**src/rtl/serial_byte_tx.sv**
```systemverilog
// serial_byte_tx: valid/ready byte intake, MSB-first serial output with a shift strobe for an 8-bit shift register.
// Optional one-byte holding buffer is enabled by defining SERIAL_BYTE_TX_BUFFER_EN.
module serial_byte_tx #(
    parameter int unsigned CLKS_PER_BIT = 1
) (
    input  logic       CLK,
    input  logic       RESET,
    input  logic       DATA_VALID,
    input  logic [7:0] DATA_BYTE,
    output logic       DATA_READY,
    output logic       DATA_OUT,
    output logic       SHIFT_ENABLE,
    output logic       BYTE_DONE,
    output logic       BUSY
);

    localparam int unsigned   PW       = (CLKS_PER_BIT > 1) ? $clog2(CLKS_PER_BIT) : 1;
    localparam logic [PW-1:0] PER_LAST = PW'(CLKS_PER_BIT - 1);

    typedef enum logic {
        IDLE  = 1'b0,
        SHIFT = 1'b1
    } state_t;

    state_t          state;
    state_t          state_nxt;
    logic [7:0]      tx;
    logic [7:0]      tx_nxt;
    logic [2:0]      bit_cnt;
    logic [2:0]      bit_cnt_nxt;
    logic [PW-1:0]   per_cnt;
    logic [PW-1:0]   per_cnt_nxt;
    logic            data_out_nxt;
    logic            shift_en_nxt;
    logic            busy_nxt;
    logic            accept;
    logic            bit_end;
    logic            byte_end;
`ifdef SERIAL_BYTE_TX_BUFFER_EN
    logic [7:0]      buf_q;
    logic [7:0]      buf_q_nxt;
    logic            buf_full;
    logic            buf_full_nxt;

    assign DATA_READY = RESET & ~buf_full;
`else
    assign DATA_READY = RESET & (state == IDLE);
`endif

    assign accept   = DATA_VALID & DATA_READY;
    assign bit_end  = (state == SHIFT) && (per_cnt == PER_LAST);
    assign byte_end = bit_end && (bit_cnt == 3'd7);

    // State register
    always_ff @(posedge CLK) begin
        if (!RESET) begin
            state <= IDLE;
        end else begin
            state <= state_nxt;
        end
    end

    // Next-state logic; a finished byte chains straight into the next one when one is available
    always_comb begin
        state_nxt = state;
        case (state)
            IDLE: begin
                if (accept) begin
                    state_nxt = SHIFT;
                end
            end
            SHIFT: begin
                if (byte_end) begin
`ifdef SERIAL_BYTE_TX_BUFFER_EN
                    if (!(buf_full || accept)) begin
                        state_nxt = IDLE;
                    end
`else
                    state_nxt = IDLE;
`endif
                end
            end
            default: state_nxt = IDLE;
        endcase
    end

    // Datapath and output next values; outputs are registered from the post-edge state
    always_comb begin
        tx_nxt      = tx;
        bit_cnt_nxt = bit_cnt;
        per_cnt_nxt = per_cnt;
`ifdef SERIAL_BYTE_TX_BUFFER_EN
        buf_q_nxt    = buf_q;
        buf_full_nxt = buf_full;
`endif
        if (state == IDLE) begin
            if (accept) begin
                tx_nxt      = DATA_BYTE;
                bit_cnt_nxt = 3'd0;
                per_cnt_nxt = '0;
            end
        end else begin
            if (bit_end) begin
                tx_nxt      = {tx[6:0], 1'b0};
                bit_cnt_nxt = bit_cnt + 3'd1;
                per_cnt_nxt = '0;
            end else begin
                per_cnt_nxt = per_cnt + PW'(1);
            end
`ifdef SERIAL_BYTE_TX_BUFFER_EN
            if (byte_end && buf_full) begin
                tx_nxt       = buf_q;
                buf_full_nxt = 1'b0;
            end else if (byte_end && accept) begin
                tx_nxt = DATA_BYTE;
            end else if (accept) begin
                buf_q_nxt    = DATA_BYTE;
                buf_full_nxt = 1'b1;
            end
`endif
        end

        data_out_nxt = (state_nxt == SHIFT) && tx_nxt[7];
        shift_en_nxt = (state_nxt == SHIFT) && (per_cnt_nxt == PER_LAST);
`ifdef SERIAL_BYTE_TX_BUFFER_EN
        busy_nxt     = (state_nxt == SHIFT) || buf_full_nxt;
`else
        busy_nxt     = (state_nxt == SHIFT);
`endif
    end

    // Datapath and registered outputs
    always_ff @(posedge CLK) begin
        if (!RESET) begin
            tx           <= '0;
            bit_cnt      <= '0;
            per_cnt      <= '0;
            DATA_OUT     <= 1'b0;
            SHIFT_ENABLE <= 1'b0;
            BYTE_DONE    <= 1'b0;
            BUSY         <= 1'b0;
`ifdef SERIAL_BYTE_TX_BUFFER_EN
            buf_q        <= '0;
            buf_full     <= 1'b0;
`endif
        end else begin
            tx           <= tx_nxt;
            bit_cnt      <= bit_cnt_nxt;
            per_cnt      <= per_cnt_nxt;
            DATA_OUT     <= data_out_nxt;
            SHIFT_ENABLE <= shift_en_nxt;
            BYTE_DONE    <= byte_end;
            BUSY         <= busy_nxt;
`ifdef SERIAL_BYTE_TX_BUFFER_EN
            buf_q        <= buf_q_nxt;
            buf_full     <= buf_full_nxt;
`endif
        end
    end

endmodule

```
**config.mk**
```make
export PLATFORM = ihp-sg13g2
export DESIGN_NAME = serial_byte_tx
export DESIGN_NICKNAME = d
export VERILOG_FILES = /design/src/rtl/serial_byte_tx.sv
export SDC_FILE = /design/constraint.sdc
export NUM_CORES = 1
export LEC_CHECK = 0
export BUFFER_PORTS_ARGS = -buffer_cell sg13g2_buf_4
export CORE_AREA = 20 20 83 86
export DETAILED_ROUTE_END_ITERATION = 12
export DIE_AREA = 0 0 103 106
export GPL_TIMING_DRIVEN = 0
export PLACE_DENSITY = 0.57
export SKIP_LAST_GASP = 1
export SYNTH_ARGS = -nofsm -noshare
export SYNTH_HDL_FRONTEND = slang
export SYNTH_SLANG_ARGS = --single-unit
```
**constraint.sdc**
```tcl
create_clock -name CLK -period 1.8 [get_ports CLK]
set_input_delay 0.36 -clock CLK [delete_from_list [all_inputs] [get_ports CLK]]
set_output_delay 0.36 -clock CLK [all_outputs]
set_load 0.02 [all_outputs]
```
==> results of run 1 <==
[power by group through the flow]
| stage | registers, W | logic [W] | clock network [W] |
|---|---|---|---|
| global route | 0.000472 | 0.0000809 | 0.000154 |
| detailed placement | 0.000478 | 0.0000740 | 0 |
| CTS | 0.000472 | 0.0000744 | 0.000138 |
| global placement | 0.000478 | 0.0000709 | 0 |
| finish | 0.000472 | 0.0000744 | 0.000134 |
| floorplan | 0.000478 | 0.0000420 | 0 |
[sequential cells by signal, summed over array words and instances (netlist names)]
register	flops
BYTE_DONE	1
per_cnt	1
tx	8
bit_cnt	3
SHIFT_ENABLE	1
DATA_OUT	1
[cell families after synthesis]
family / share of synthesized area [%]
buffers and inverters: 7.18
other: 0.513
AOI/OAI and AO/OA: 15.4
and+or+nand+nor: 25.0
DFF: 51.9
[per-layer routing]
metal / GRT usage (%) / routed length [um]
Metal5: 0 / 0
Metal4: 0 / 65
Metal3: 6.02 / 1270
Metal2: 9.70 / 1370
[critical path, cell delays in order, from the launching register on]
cell,delay (ns)
dfrbpq_1,0.24
buf_8,0.10
nor2b_2,0.14
buf_4,0.16
[cell usage after synthesis]
library cell,instances
tiehi,1
and2_1,8
nor2b_1,2
nor2_1,2
dfrbpq_1,15
buf_8,2
nand2_1,2
a22oi_1,7
buf_1,2
nor3_1,3
nand3_1,12
inv_1,4
a221oi_1,1
o21ai_1,3
a21oi_1,11
nor4_1,1
nor2b_2,2
nor2_2,1
nand2b_1,3
buf_2,2
nand4_1,1
nand3b_1,1
[through the flow]
step                hold WS, ns  worst slack (ns)  total power (W)  instances
floorplan                 0.278             0.900         0.000520        100
global placement          0.297             0.651         0.000549        115
detailed placement        0.297             0.637         0.000552        120
CTS                       0.314             0.603         0.000684        126
global route              0.325             0.561         0.000707        126
finish                    0.312             0.620         0.000681        126
[how the worst min path moves through the flow]
stage	from	endpoint	slack [ns]	cells past startpoint
floorplan	tx[7]	tx[7]	0.28	2
global placement	tx[7]	tx[7]	0.30	2
detailed placement	tx[7]	tx[7]	0.30	2
CTS	tx[3]	tx[3]	0.31	2
global route	tx[7]	tx[7]	0.33	2
finish	tx[7]	tx[7]	0.31	2
[area by class of cell]
class / instances / share of cell area [%]
multi-input combinational: 60 / 31.4
clock buffer: 5 / 2.49
clock inverter: 1 / 0.299
tie: 15 / 5.98
inverter: 4 / 1.20
timing repair buffer: 20 / 13.9
sequential: 15 / 40.3
buffer: 6 / 4.38
==> impl_metrics.toml, run 1 <==
[timing]
final.min_clock_period_ns = 1.18
count_of_endpoints_failing_hold_in_the_final_timing_report = 0
final_min_period_over_clock_period_pct = 65.6
max_freq_mhz = 847
drv_fanout = 0
grt_setup_unrepaired = "no"
fin_tns_setup_ns = 0
timing.final.max_slew_violations = 0
slew_headroom_pct = 92.7
fin_worst_skew_ns = 0.00547
finalSetupViolCount = 0
worstMarginPinSlew_ns = 0.184

[pwr]
leakagePower_nw = 128
netSwitchingPower_w = 0.000121
internal_power_w = 0.000559
share_of_total_power_in_sequential_cells_pct = 69.3
power_density_of_the_placed_cells_nw_per_um2 = 374
swShare_pct = 17.8
clockPowerShare_pct = 19.8
power_frac_comb_pct = 10.9
irDropWorstVdd_v = 0.00181

[synthesis]
yosysUniqueCellTypes = 22
postSynthCellCount = 86
ys_seq_area_share_pct = 51.9
post_synth_main_area_contributors = "dfrbpq_1 (52%), nand3_1 (7.7%), a21oi_1 (7.1%)"
synth-seq-cells = 15
post-synth-top-area-cell = "dfrbpq_1"
postSynthAreaPerCell_um2 = 16.5
synth-warning-count = 1
synth_top_area_share_pct = 51.9
synthesis.area_um2 = 1420

[place]
dpl_cell_area_um2 = 1770
gp_congestion = 0.493
place.detailed.hpwl_um = 2000
buffer_ports.inserted = 15

[min_path]
worst_hold_path_type = "flip-flop to flip-flop"

[clock_tree]
post-cts-setup-buffers = 0
clock_transition_at_the_register_clock_pins_on_the_worst_setup_and_hold_paths_after_cts_ns = 0.05
cts-htree-levels = 2
ctsLongestPathBuffers = 2
cts_tree = "done"
cts-buffers-inserted = 5
clock-sinks = 15
worstSkewPairLatency_ns = 0.19
clk_root_buffer_cell = "buf_2"
hold_buffers = 0
post_cts_resize_count = 0

[routing]
drt_iter0_drc = 17
detail_route.first_pass.iterations = 4
route.detailed.drc = 0
drt.antenna.violating_nets = 0
detail_route.wirelength_um = 2710
route.detailed.wl_per_inst_um = 21.5
num_vias = 723
vias_per_cell = 5.74

[global_routing]
first_global_vias = 690
grt_util_all_layers_pct = 3.80
sum_of_overflow_across_all_layers_after_global_routing = 0
grt_start_max_net_pins = 9
first_pass_grt_wire_length_um = 4220
grt_antenna_before_repair = 0

[floorplanning]
chip_width_um = 103
floorplan.initialDensity_pct = 37.5
floorplan.tapcells = 0
io_pins = 16
die_height_um = 106
placement_rows = 16
design.core.area_um2 = 3770
design.die.area_um2 = 10900

[critical_path]
worst_setup_path_startpoint = "SHIFT_ENABLE"
cp-start-kind = "flip-flop"
crit_end = "DATA_READY"
worst-r2r-cell-count = 4
cp.arrival_ns = 0.82
worstSetupEndpointType = "primary output"
setup.worst_path.class = "flip-flop to primary output"
crit-reg2reg-launch = "SHIFT_ENABLE"
worst_r2r_endpoint = "DATA_OUT"
timing.reg2reg.setup_slack_ns = 0.85
critical_path_required_ns = 1.44
worst-path-max-fanout = 7

[outcome]
run_status = "finished clean"

[final_layout]
post_route_cells_drive_above_1_share_pct = 21.4
most-common-layout-cells = "dfrbpq_1 (15), tiehi (15), buf_4 (15), nand3_1 (12), a21oi_1 (11)"
fillers = 242
multi_input_comb_area_um2 = 572
register_area_um2 = 735
nets = 138
layout.cell_area.non_filler_um2 = 1820
antenna-diode-count = 0
post-route-util_pct = 48.3
areaGrowthSynthToFinish_pct = 28.7

[flow_run]
max_cap_violations = 0
No activity file was read; power rests on OpenSTA's default activity.
==> run 2: changes to the inputs <==
--- a/config.mk
+++ b/config.mk
@@ -10,7 +10,7 @@
 export DETAILED_ROUTE_END_ITERATION = 12
 export DIE_AREA = 0 0 103 106
 export GPL_TIMING_DRIVEN = 0
-export PLACE_DENSITY = 0.57
+export PLACE_DENSITY = 0.59
 export SKIP_LAST_GASP = 1
 export SYNTH_ARGS = -nofsm -noshare
 export SYNTH_HDL_FRONTEND = slang
==> constraint.sdc (replaced) <==
create_clock -name CLK -period 1 [get_ports CLK]
set_input_delay 0.2 -clock CLK [delete_from_list [all_inputs] [get_ports CLK]]
set_output_delay 0.2 -clock CLK [all_outputs]
set_load 0.02 [all_outputs]
==> run 2 against run 1 <==
- setup slack worse by 0.50 ns
- global-route usage about the same
- power up 79%
- via count down 3.0%
- combinational power up 81%
- non-clock buffer count up 1
- clock-buffer cell count unchanged
- utilization up 0.29 points
- largest power group unchanged
- critical endpoint is now bit_cnt[2]
- register-to-register slack worse by 0.73 ns
- final cell count up 0.79%
- sequential share of layout area down 0.14 points
- wire length down 4.6%
==> impl_metrics.toml, run 2 (synthesis gave the netlist of run 1 again) <==
[critical_path]
worst-path-max-fanout = 8
crit_path_cell_trace = "buf_8 > buf_1 > nand3_1 > a221oi_1"
cp.arrival_ns = 0.92
setup.worst_path.class = "flip-flop to flip-flop"
critical_path_required_ns = 1.04
cp-start-kind = "flip-flop"
worst-r2r-cell-count = 4
cpMaxStageDelayCell = "dfrbpq_2"
critical_path.max_stage_delay_ns = 0.23
worstSetupEndpointType = "flip-flop"

[global_routing]
grt_start_max_net_pins = 9
grt_util_all_layers_pct = 3.78
first_pass_grt_wire_length_um = 4330
grt_antenna_before_repair = 0
first_global_vias = 720
sum_of_overflow_across_all_layers_after_global_routing = 0

[routing]
vias_per_cell = 5.52
num_vias = 701
routedLengthmetal2_um = 1400
detail_route.first_pass.iterations = 4
drt_iter0_drc = 38
detail_route.wirelength_um = 2580
route.detailed.drc = 0
detailroute.wirelength.metal3_um = 1170
route.detailed.wl_per_inst_um = 20.3
routed-wl-metal4_um = 18
drt.antenna.violating_nets = 0

[timing]
slew_headroom_pct = 93.3
fin_hold_ws_ns = 0.200
final.min_clock_period_ns = 0.882
fin_tns_setup_ns = 0
worstMarginPinSlew_ns = 0.168
count_of_endpoints_failing_hold_in_the_final_timing_report = 0
drv_fanout = 0
fin_worst_skew_ns = 0.00566
final_min_period_over_clock_period_pct = 88.2
timing.final.max_slew_violations = 0
max_freq_mhz = 1130
grt_setup_unrepaired = "no"
finalSetupViolCount = 0

[place]
gp_congestion = 0.501
place.detailed.hpwl_um = 1990
dpl_cell_area_um2 = 1770
buffer_ports.inserted = 15

[final_layout]
layout.cell_area.non_filler_um2 = 1830
reg_with_most_ffs = "tx"
largest_register_ff_count = 8
nets = 139
top_regs = "tx (8), bit_cnt (3)"
post_route_cells_drive_above_1_share_pct = 22.8
areaGrowthSynthToFinish_pct = 29.5
most-common-layout-cells = "tiehi (15), buf_4 (15), dfrbpq_1 (14), nand3_1 (12), a21oi_1 (11)"
antenna-diode-count = 0

[clock_tree]
clock_transition_at_the_register_clock_pins_on_the_worst_setup_and_hold_paths_after_cts_ns = 0.05
clock-sinks = 15
ctsLongestPathBuffers = 2
cts_tree = "done"
worstSkewPairLatency_ns = 0.18
clk_root_buffer_cell = "buf_2"
cts-htree-levels = 2
cts-buffers-inserted = 5

[floorplanning]
die_height_um = 106
floorplan.tapcells = 0
chip_width_um = 103
placement_rows = 16
io_pins = 16
design.core.area_um2 = 3770
design.die.area_um2 = 10900
floorplan.initialDensity_pct = 37.5

[outcome]
run_status = "finished clean"

[pwr]
power_density_of_the_placed_cells_nw_per_um2 = 666
post-layout-total-power_w = 0.00122
leakagePower_nw = 128
irDropWorstVdd_v = 0.00361

[flow_run]
max_cap_violations = 0

[min_path]
whs_path_depth = 3
worst_hold_path_type = "primary input to flip-flop"
[run 2: changes by cell type in the layout (fill, tap and decap cells not counted), sizes merged]
cell  previous run  this run
buf             31        32
[run 2: final timing paths]
kind                                   start         end  slack, ns
worst max-delay path            SHIFT_ENABLE  bit_cnt[2]       0.12
worst min-delay path            DATA_BYTE[0]       tx[0]       0.20
worst max register to register  SHIFT_ENABLE  bit_cnt[2]       0.12
worst min register to register         tx[7]       tx[7]       0.31
[run 2: worst max-delay path: cells and delay by family, from the launching register on]
family	cells	cell delay, ns
flops	1	0.23
simple gates	1	0.11
compound gates	1	0.16
buf+inv	2	0.24
[run 2: cell type report]
cell class,instances,area (um^2)
Multi-Input combinational cell,60,572
Sequential cell,15,737
Fill cell,232,1940
Clock inverter,1,5.44
Timing Repair Buffer,21,263
Clock buffer,5,45.4
Buffer,6,79.8
Inverter,4,21.8
Tie cell,15,109
[run 2: where the power goes]
group | internal, W | switching, W
logic | 0.0000683 | 0.0000664
clock network | 0.000102 | 0.000133
registers | 0.000839 | 0.0000114
[run 2: through the flow]
step           setup WS [ns]  utilization, %  cells
6_report               0.118            48.6    127
4_1_cts               0.0555            48.5    127
3_5_place_dp         0.00748            46.9    120
5_1_grt               0.0134            48.6    127
3_3_place_gp           0.159            46.0    115
2_1_floorplan          0.216               -    100
[run 2: routing by layer]
| metal | GRT usage [%] | vias to the layer above | share of wire, % |
|---|---|---|---|
| Metal1 | - | 380 | - |
| Metal3 | 5.99 | 6 | 45 |
| Metal2 | 9.66 | 315 | 54 |
| Metal5 | 0 | - | 0 |
| Metal4 | 0 | 0 | 0.70 |
[run 2: repair_timing]
item / 4_1_cts / 5_1_grt
setup buffers: 1 / 0
endpoints found under the setup margin: 1 / 9
hold endpoints to repair: 0 / 0
resized for setup: 0 / 2
hold buffers: 0 / 0
==> run 3: changes to the inputs <==
--- a/config.mk
+++ b/config.mk
@@ -7,10 +7,11 @@
 export LEC_CHECK = 0
 export BUFFER_PORTS_ARGS = -buffer_cell sg13g2_buf_4
 export CORE_AREA = 20 20 83 86
+export CTS_BUF_LIST = sg13g2_buf_4 sg13g2_buf_8
 export DETAILED_ROUTE_END_ITERATION = 12
 export DIE_AREA = 0 0 103 106
 export GPL_TIMING_DRIVEN = 0
-export PLACE_DENSITY = 0.59
+export PLACE_DENSITY = 0.57
 export SKIP_LAST_GASP = 1
 export SYNTH_ARGS = -nofsm -noshare
 export SYNTH_HDL_FRONTEND = slang
==> constraint.sdc (replaced) <==
create_clock -name CLK -period 1.1 [get_ports CLK]
set_input_delay 0.22 -clock CLK [delete_from_list [all_inputs] [get_ports CLK]]
set_output_delay 0.22 -clock CLK [all_outputs]
set_load 0.02 [all_outputs]
==> run 3 against run 2 <==
- sequential cell count is the same
- wire length is 5.4% higher
- register-to-register slack gained 0.02 ns
- setup slack got worse by 0.048 ns
- critical path type is now flip-flop to primary output
- critical endpoint is now DATA_READY
- largest cell class unchanged
==> impl_metrics.toml, run 3 (synthesis gave the netlist of run 1 again) <==
[floorplanning]
design.core.area_um2 = 3770
die_height_um = 106
io_pins = 16
floorplan.tapcells = 0
chip_width_um = 103
design.die.area_um2 = 10900
placement_rows = 16
floorplan.initialDensity_pct = 37.5

[routing]
drt_iter0_drc = 34
vias_per_cell = 5.83
routedLengthmetal2_um = 1350
num_vias = 735
drt.antenna.violating_nets = 0
route.detailed.wl_per_inst_um = 21.6
detail_route.wirelength_um = 2720
routed-wl-metal4_um = 87
route.detailed.drc = 0
detail_route.first_pass.iterations = 4
detailroute.wirelength.metal3_um = 1280

[final_layout]
post_route_cells_drive_above_1_share_pct = 21.4
fillers = 240
nets = 138
areaGrowthSynthToFinish_pct = 30.6
most-common-layout-cells = "buf_4 (20), dfrbpq_1 (15), tiehi (15), nand3_1 (12), a21oi_1 (11)"
layout.cell_area.non_filler_um2 = 1850
register_area_um2 = 735
multi_input_comb_area_um2 = 572
antenna-diode-count = 0
mostFrequentLayoutCell = "buf_4"
top_regs = "tx (8), bit_cnt (3)"
reg_with_most_ffs = "tx"
largest_register_ff_count = 8

[place]
preCtsSetupSlack_ns = 0.0775
place.detailed.hpwl_um = 2000
gp_congestion = 0.493
buffer_ports.inserted = 15
dpl_cell_area_um2 = 1770

[global_routing]
first_pass_grt_wire_length_um = 4220
first_global_vias = 690
sum_of_overflow_across_all_layers_after_global_routing = 0
grt_start_max_net_pins = 9
grt_util_all_layers_pct = 3.80
grt_antenna_before_repair = 0

[clock_tree]
post_cts_resize_count = 0
cts-buffers-inserted = 5
clk_root_buffer_cell = "buf_4"
clock-sinks = 15
ctsLongestPathBuffers = 2
cts_tree = "done"
cts-htree-levels = 2
hold_buffers = 0
post-cts-setup-buffers = 0
worstSkewPairLatency_ns = 0.18
clock_transition_at_the_register_clock_pins_on_the_worst_setup_and_hold_paths_after_cts_ns = 0.04

[pwr]
clockPowerShare_pct = 25.2
internal_power_w = 0.000994
power_frac_comb_pct = 10.2
post-layout-total-power_w = 0.00120
leakagePower_nw = 127
swShare_pct = 17.1
share_of_total_power_in_sequential_cells_pct = 64.6
power_density_of_the_placed_cells_nw_per_um2 = 648
irDropWorstVdd_v = 0.00255
netSwitchingPower_w = 0.000205

[timing]
grt_setup_unrepaired = "no"
timing.final.max_slew_violations = 0
worstMarginPinSlew_ns = 0.190
final_min_period_over_clock_period_pct = 93.6
fin_tns_setup_ns = 0
final.min_clock_period_ns = 1.03
fin_ws_ns = 0.0699
drv_fanout = 0
slew_headroom_pct = 92.4
count_of_endpoints_failing_hold_in_the_final_timing_report = 0
fin_worst_skew_ns = 0.00232
max_freq_mhz = 971
finalSetupViolCount = 0

[critical_path]
critical_path_required_ns = 0.88
worst-path-max-fanout = 7
cp.arrival_ns = 0.81
worstSetupEndpointType = "primary output"
cp-start-kind = "flip-flop"
setup.worst_path.class = "flip-flop to primary output"

[flow_run]
max_cap_violations = 0

[min_path]
worst_hold_path_type = "primary input to flip-flop"

[outcome]
run_status = "finished clean"
## run 3: changes by cell type in the layout (fill, tap and decap cells not counted), sizes merged
cell / delta
buf: -1
## run 3: through the flow
stage,util (%),hold WS [ns],instances
6_report,49.0,0.215,126
5_1_grt,49.0,0.210,126
4_1_cts,49.0,0.216,126
3_5_place_dp,46.9,0.297,120
3_3_place_gp,46.0,0.297,115
2_1_floorplan,-,0.278,100
## run 3: worst max-delay path, cell delays in order, from the launching register on
cell and delay (ns):
dfrbpq_1 0.23, buf_8 0.10, nor2b_2 0.14, buf_4 0.16
## run 3: worst paths after layout
check,start,end,slack (ns),cells after the start
worst min register to register,tx[1],tx[1],0.31,2
worst max-delay path,SHIFT_ENABLE,DATA_READY,0.07,3
worst max register to register,per_cnt,tx[5],0.14,5
worst min-delay path,DATA_BYTE[0],tx[0],0.21,3
## run 3: layer usage
layer | up-vias | GRT usage, % | part of all wire [%]
Metal1 | 381 | - | -
Metal5 | - | 0 | 0
Metal4 | 0 | 0 | 3.2
Metal2 | 336 | 9.70 | 50
Metal3 | 18 | 6.02 | 47
## run 3: area by class of cell
| class | instances | share of cell area (%) |
|---|---|---|
| buffer | 6 | 4.32 |
| clock buffer | 5 | 3.93 |
| clock inverter | 1 | 0.294 |
| inverter | 4 | 1.18 |
| multi-input combinational | 60 | 30.9 |
| sequential | 15 | 39.7 |
| tie | 15 | 5.89 |
| timing repair buffer | 20 | 13.7 |
## run 3: power groups by stage
stage          clock network (W)  logic [W]  registers [W]
4_1_cts                 0.000308   0.000122       0.000775
6_report                0.000302   0.000122       0.000775
3_3_place_gp                   0   0.000116       0.000782
5_1_grt                 0.000335   0.000132       0.000776
3_5_place_dp                   0   0.000121       0.000783
2_1_floorplan                  0  0.0000687       0.000782
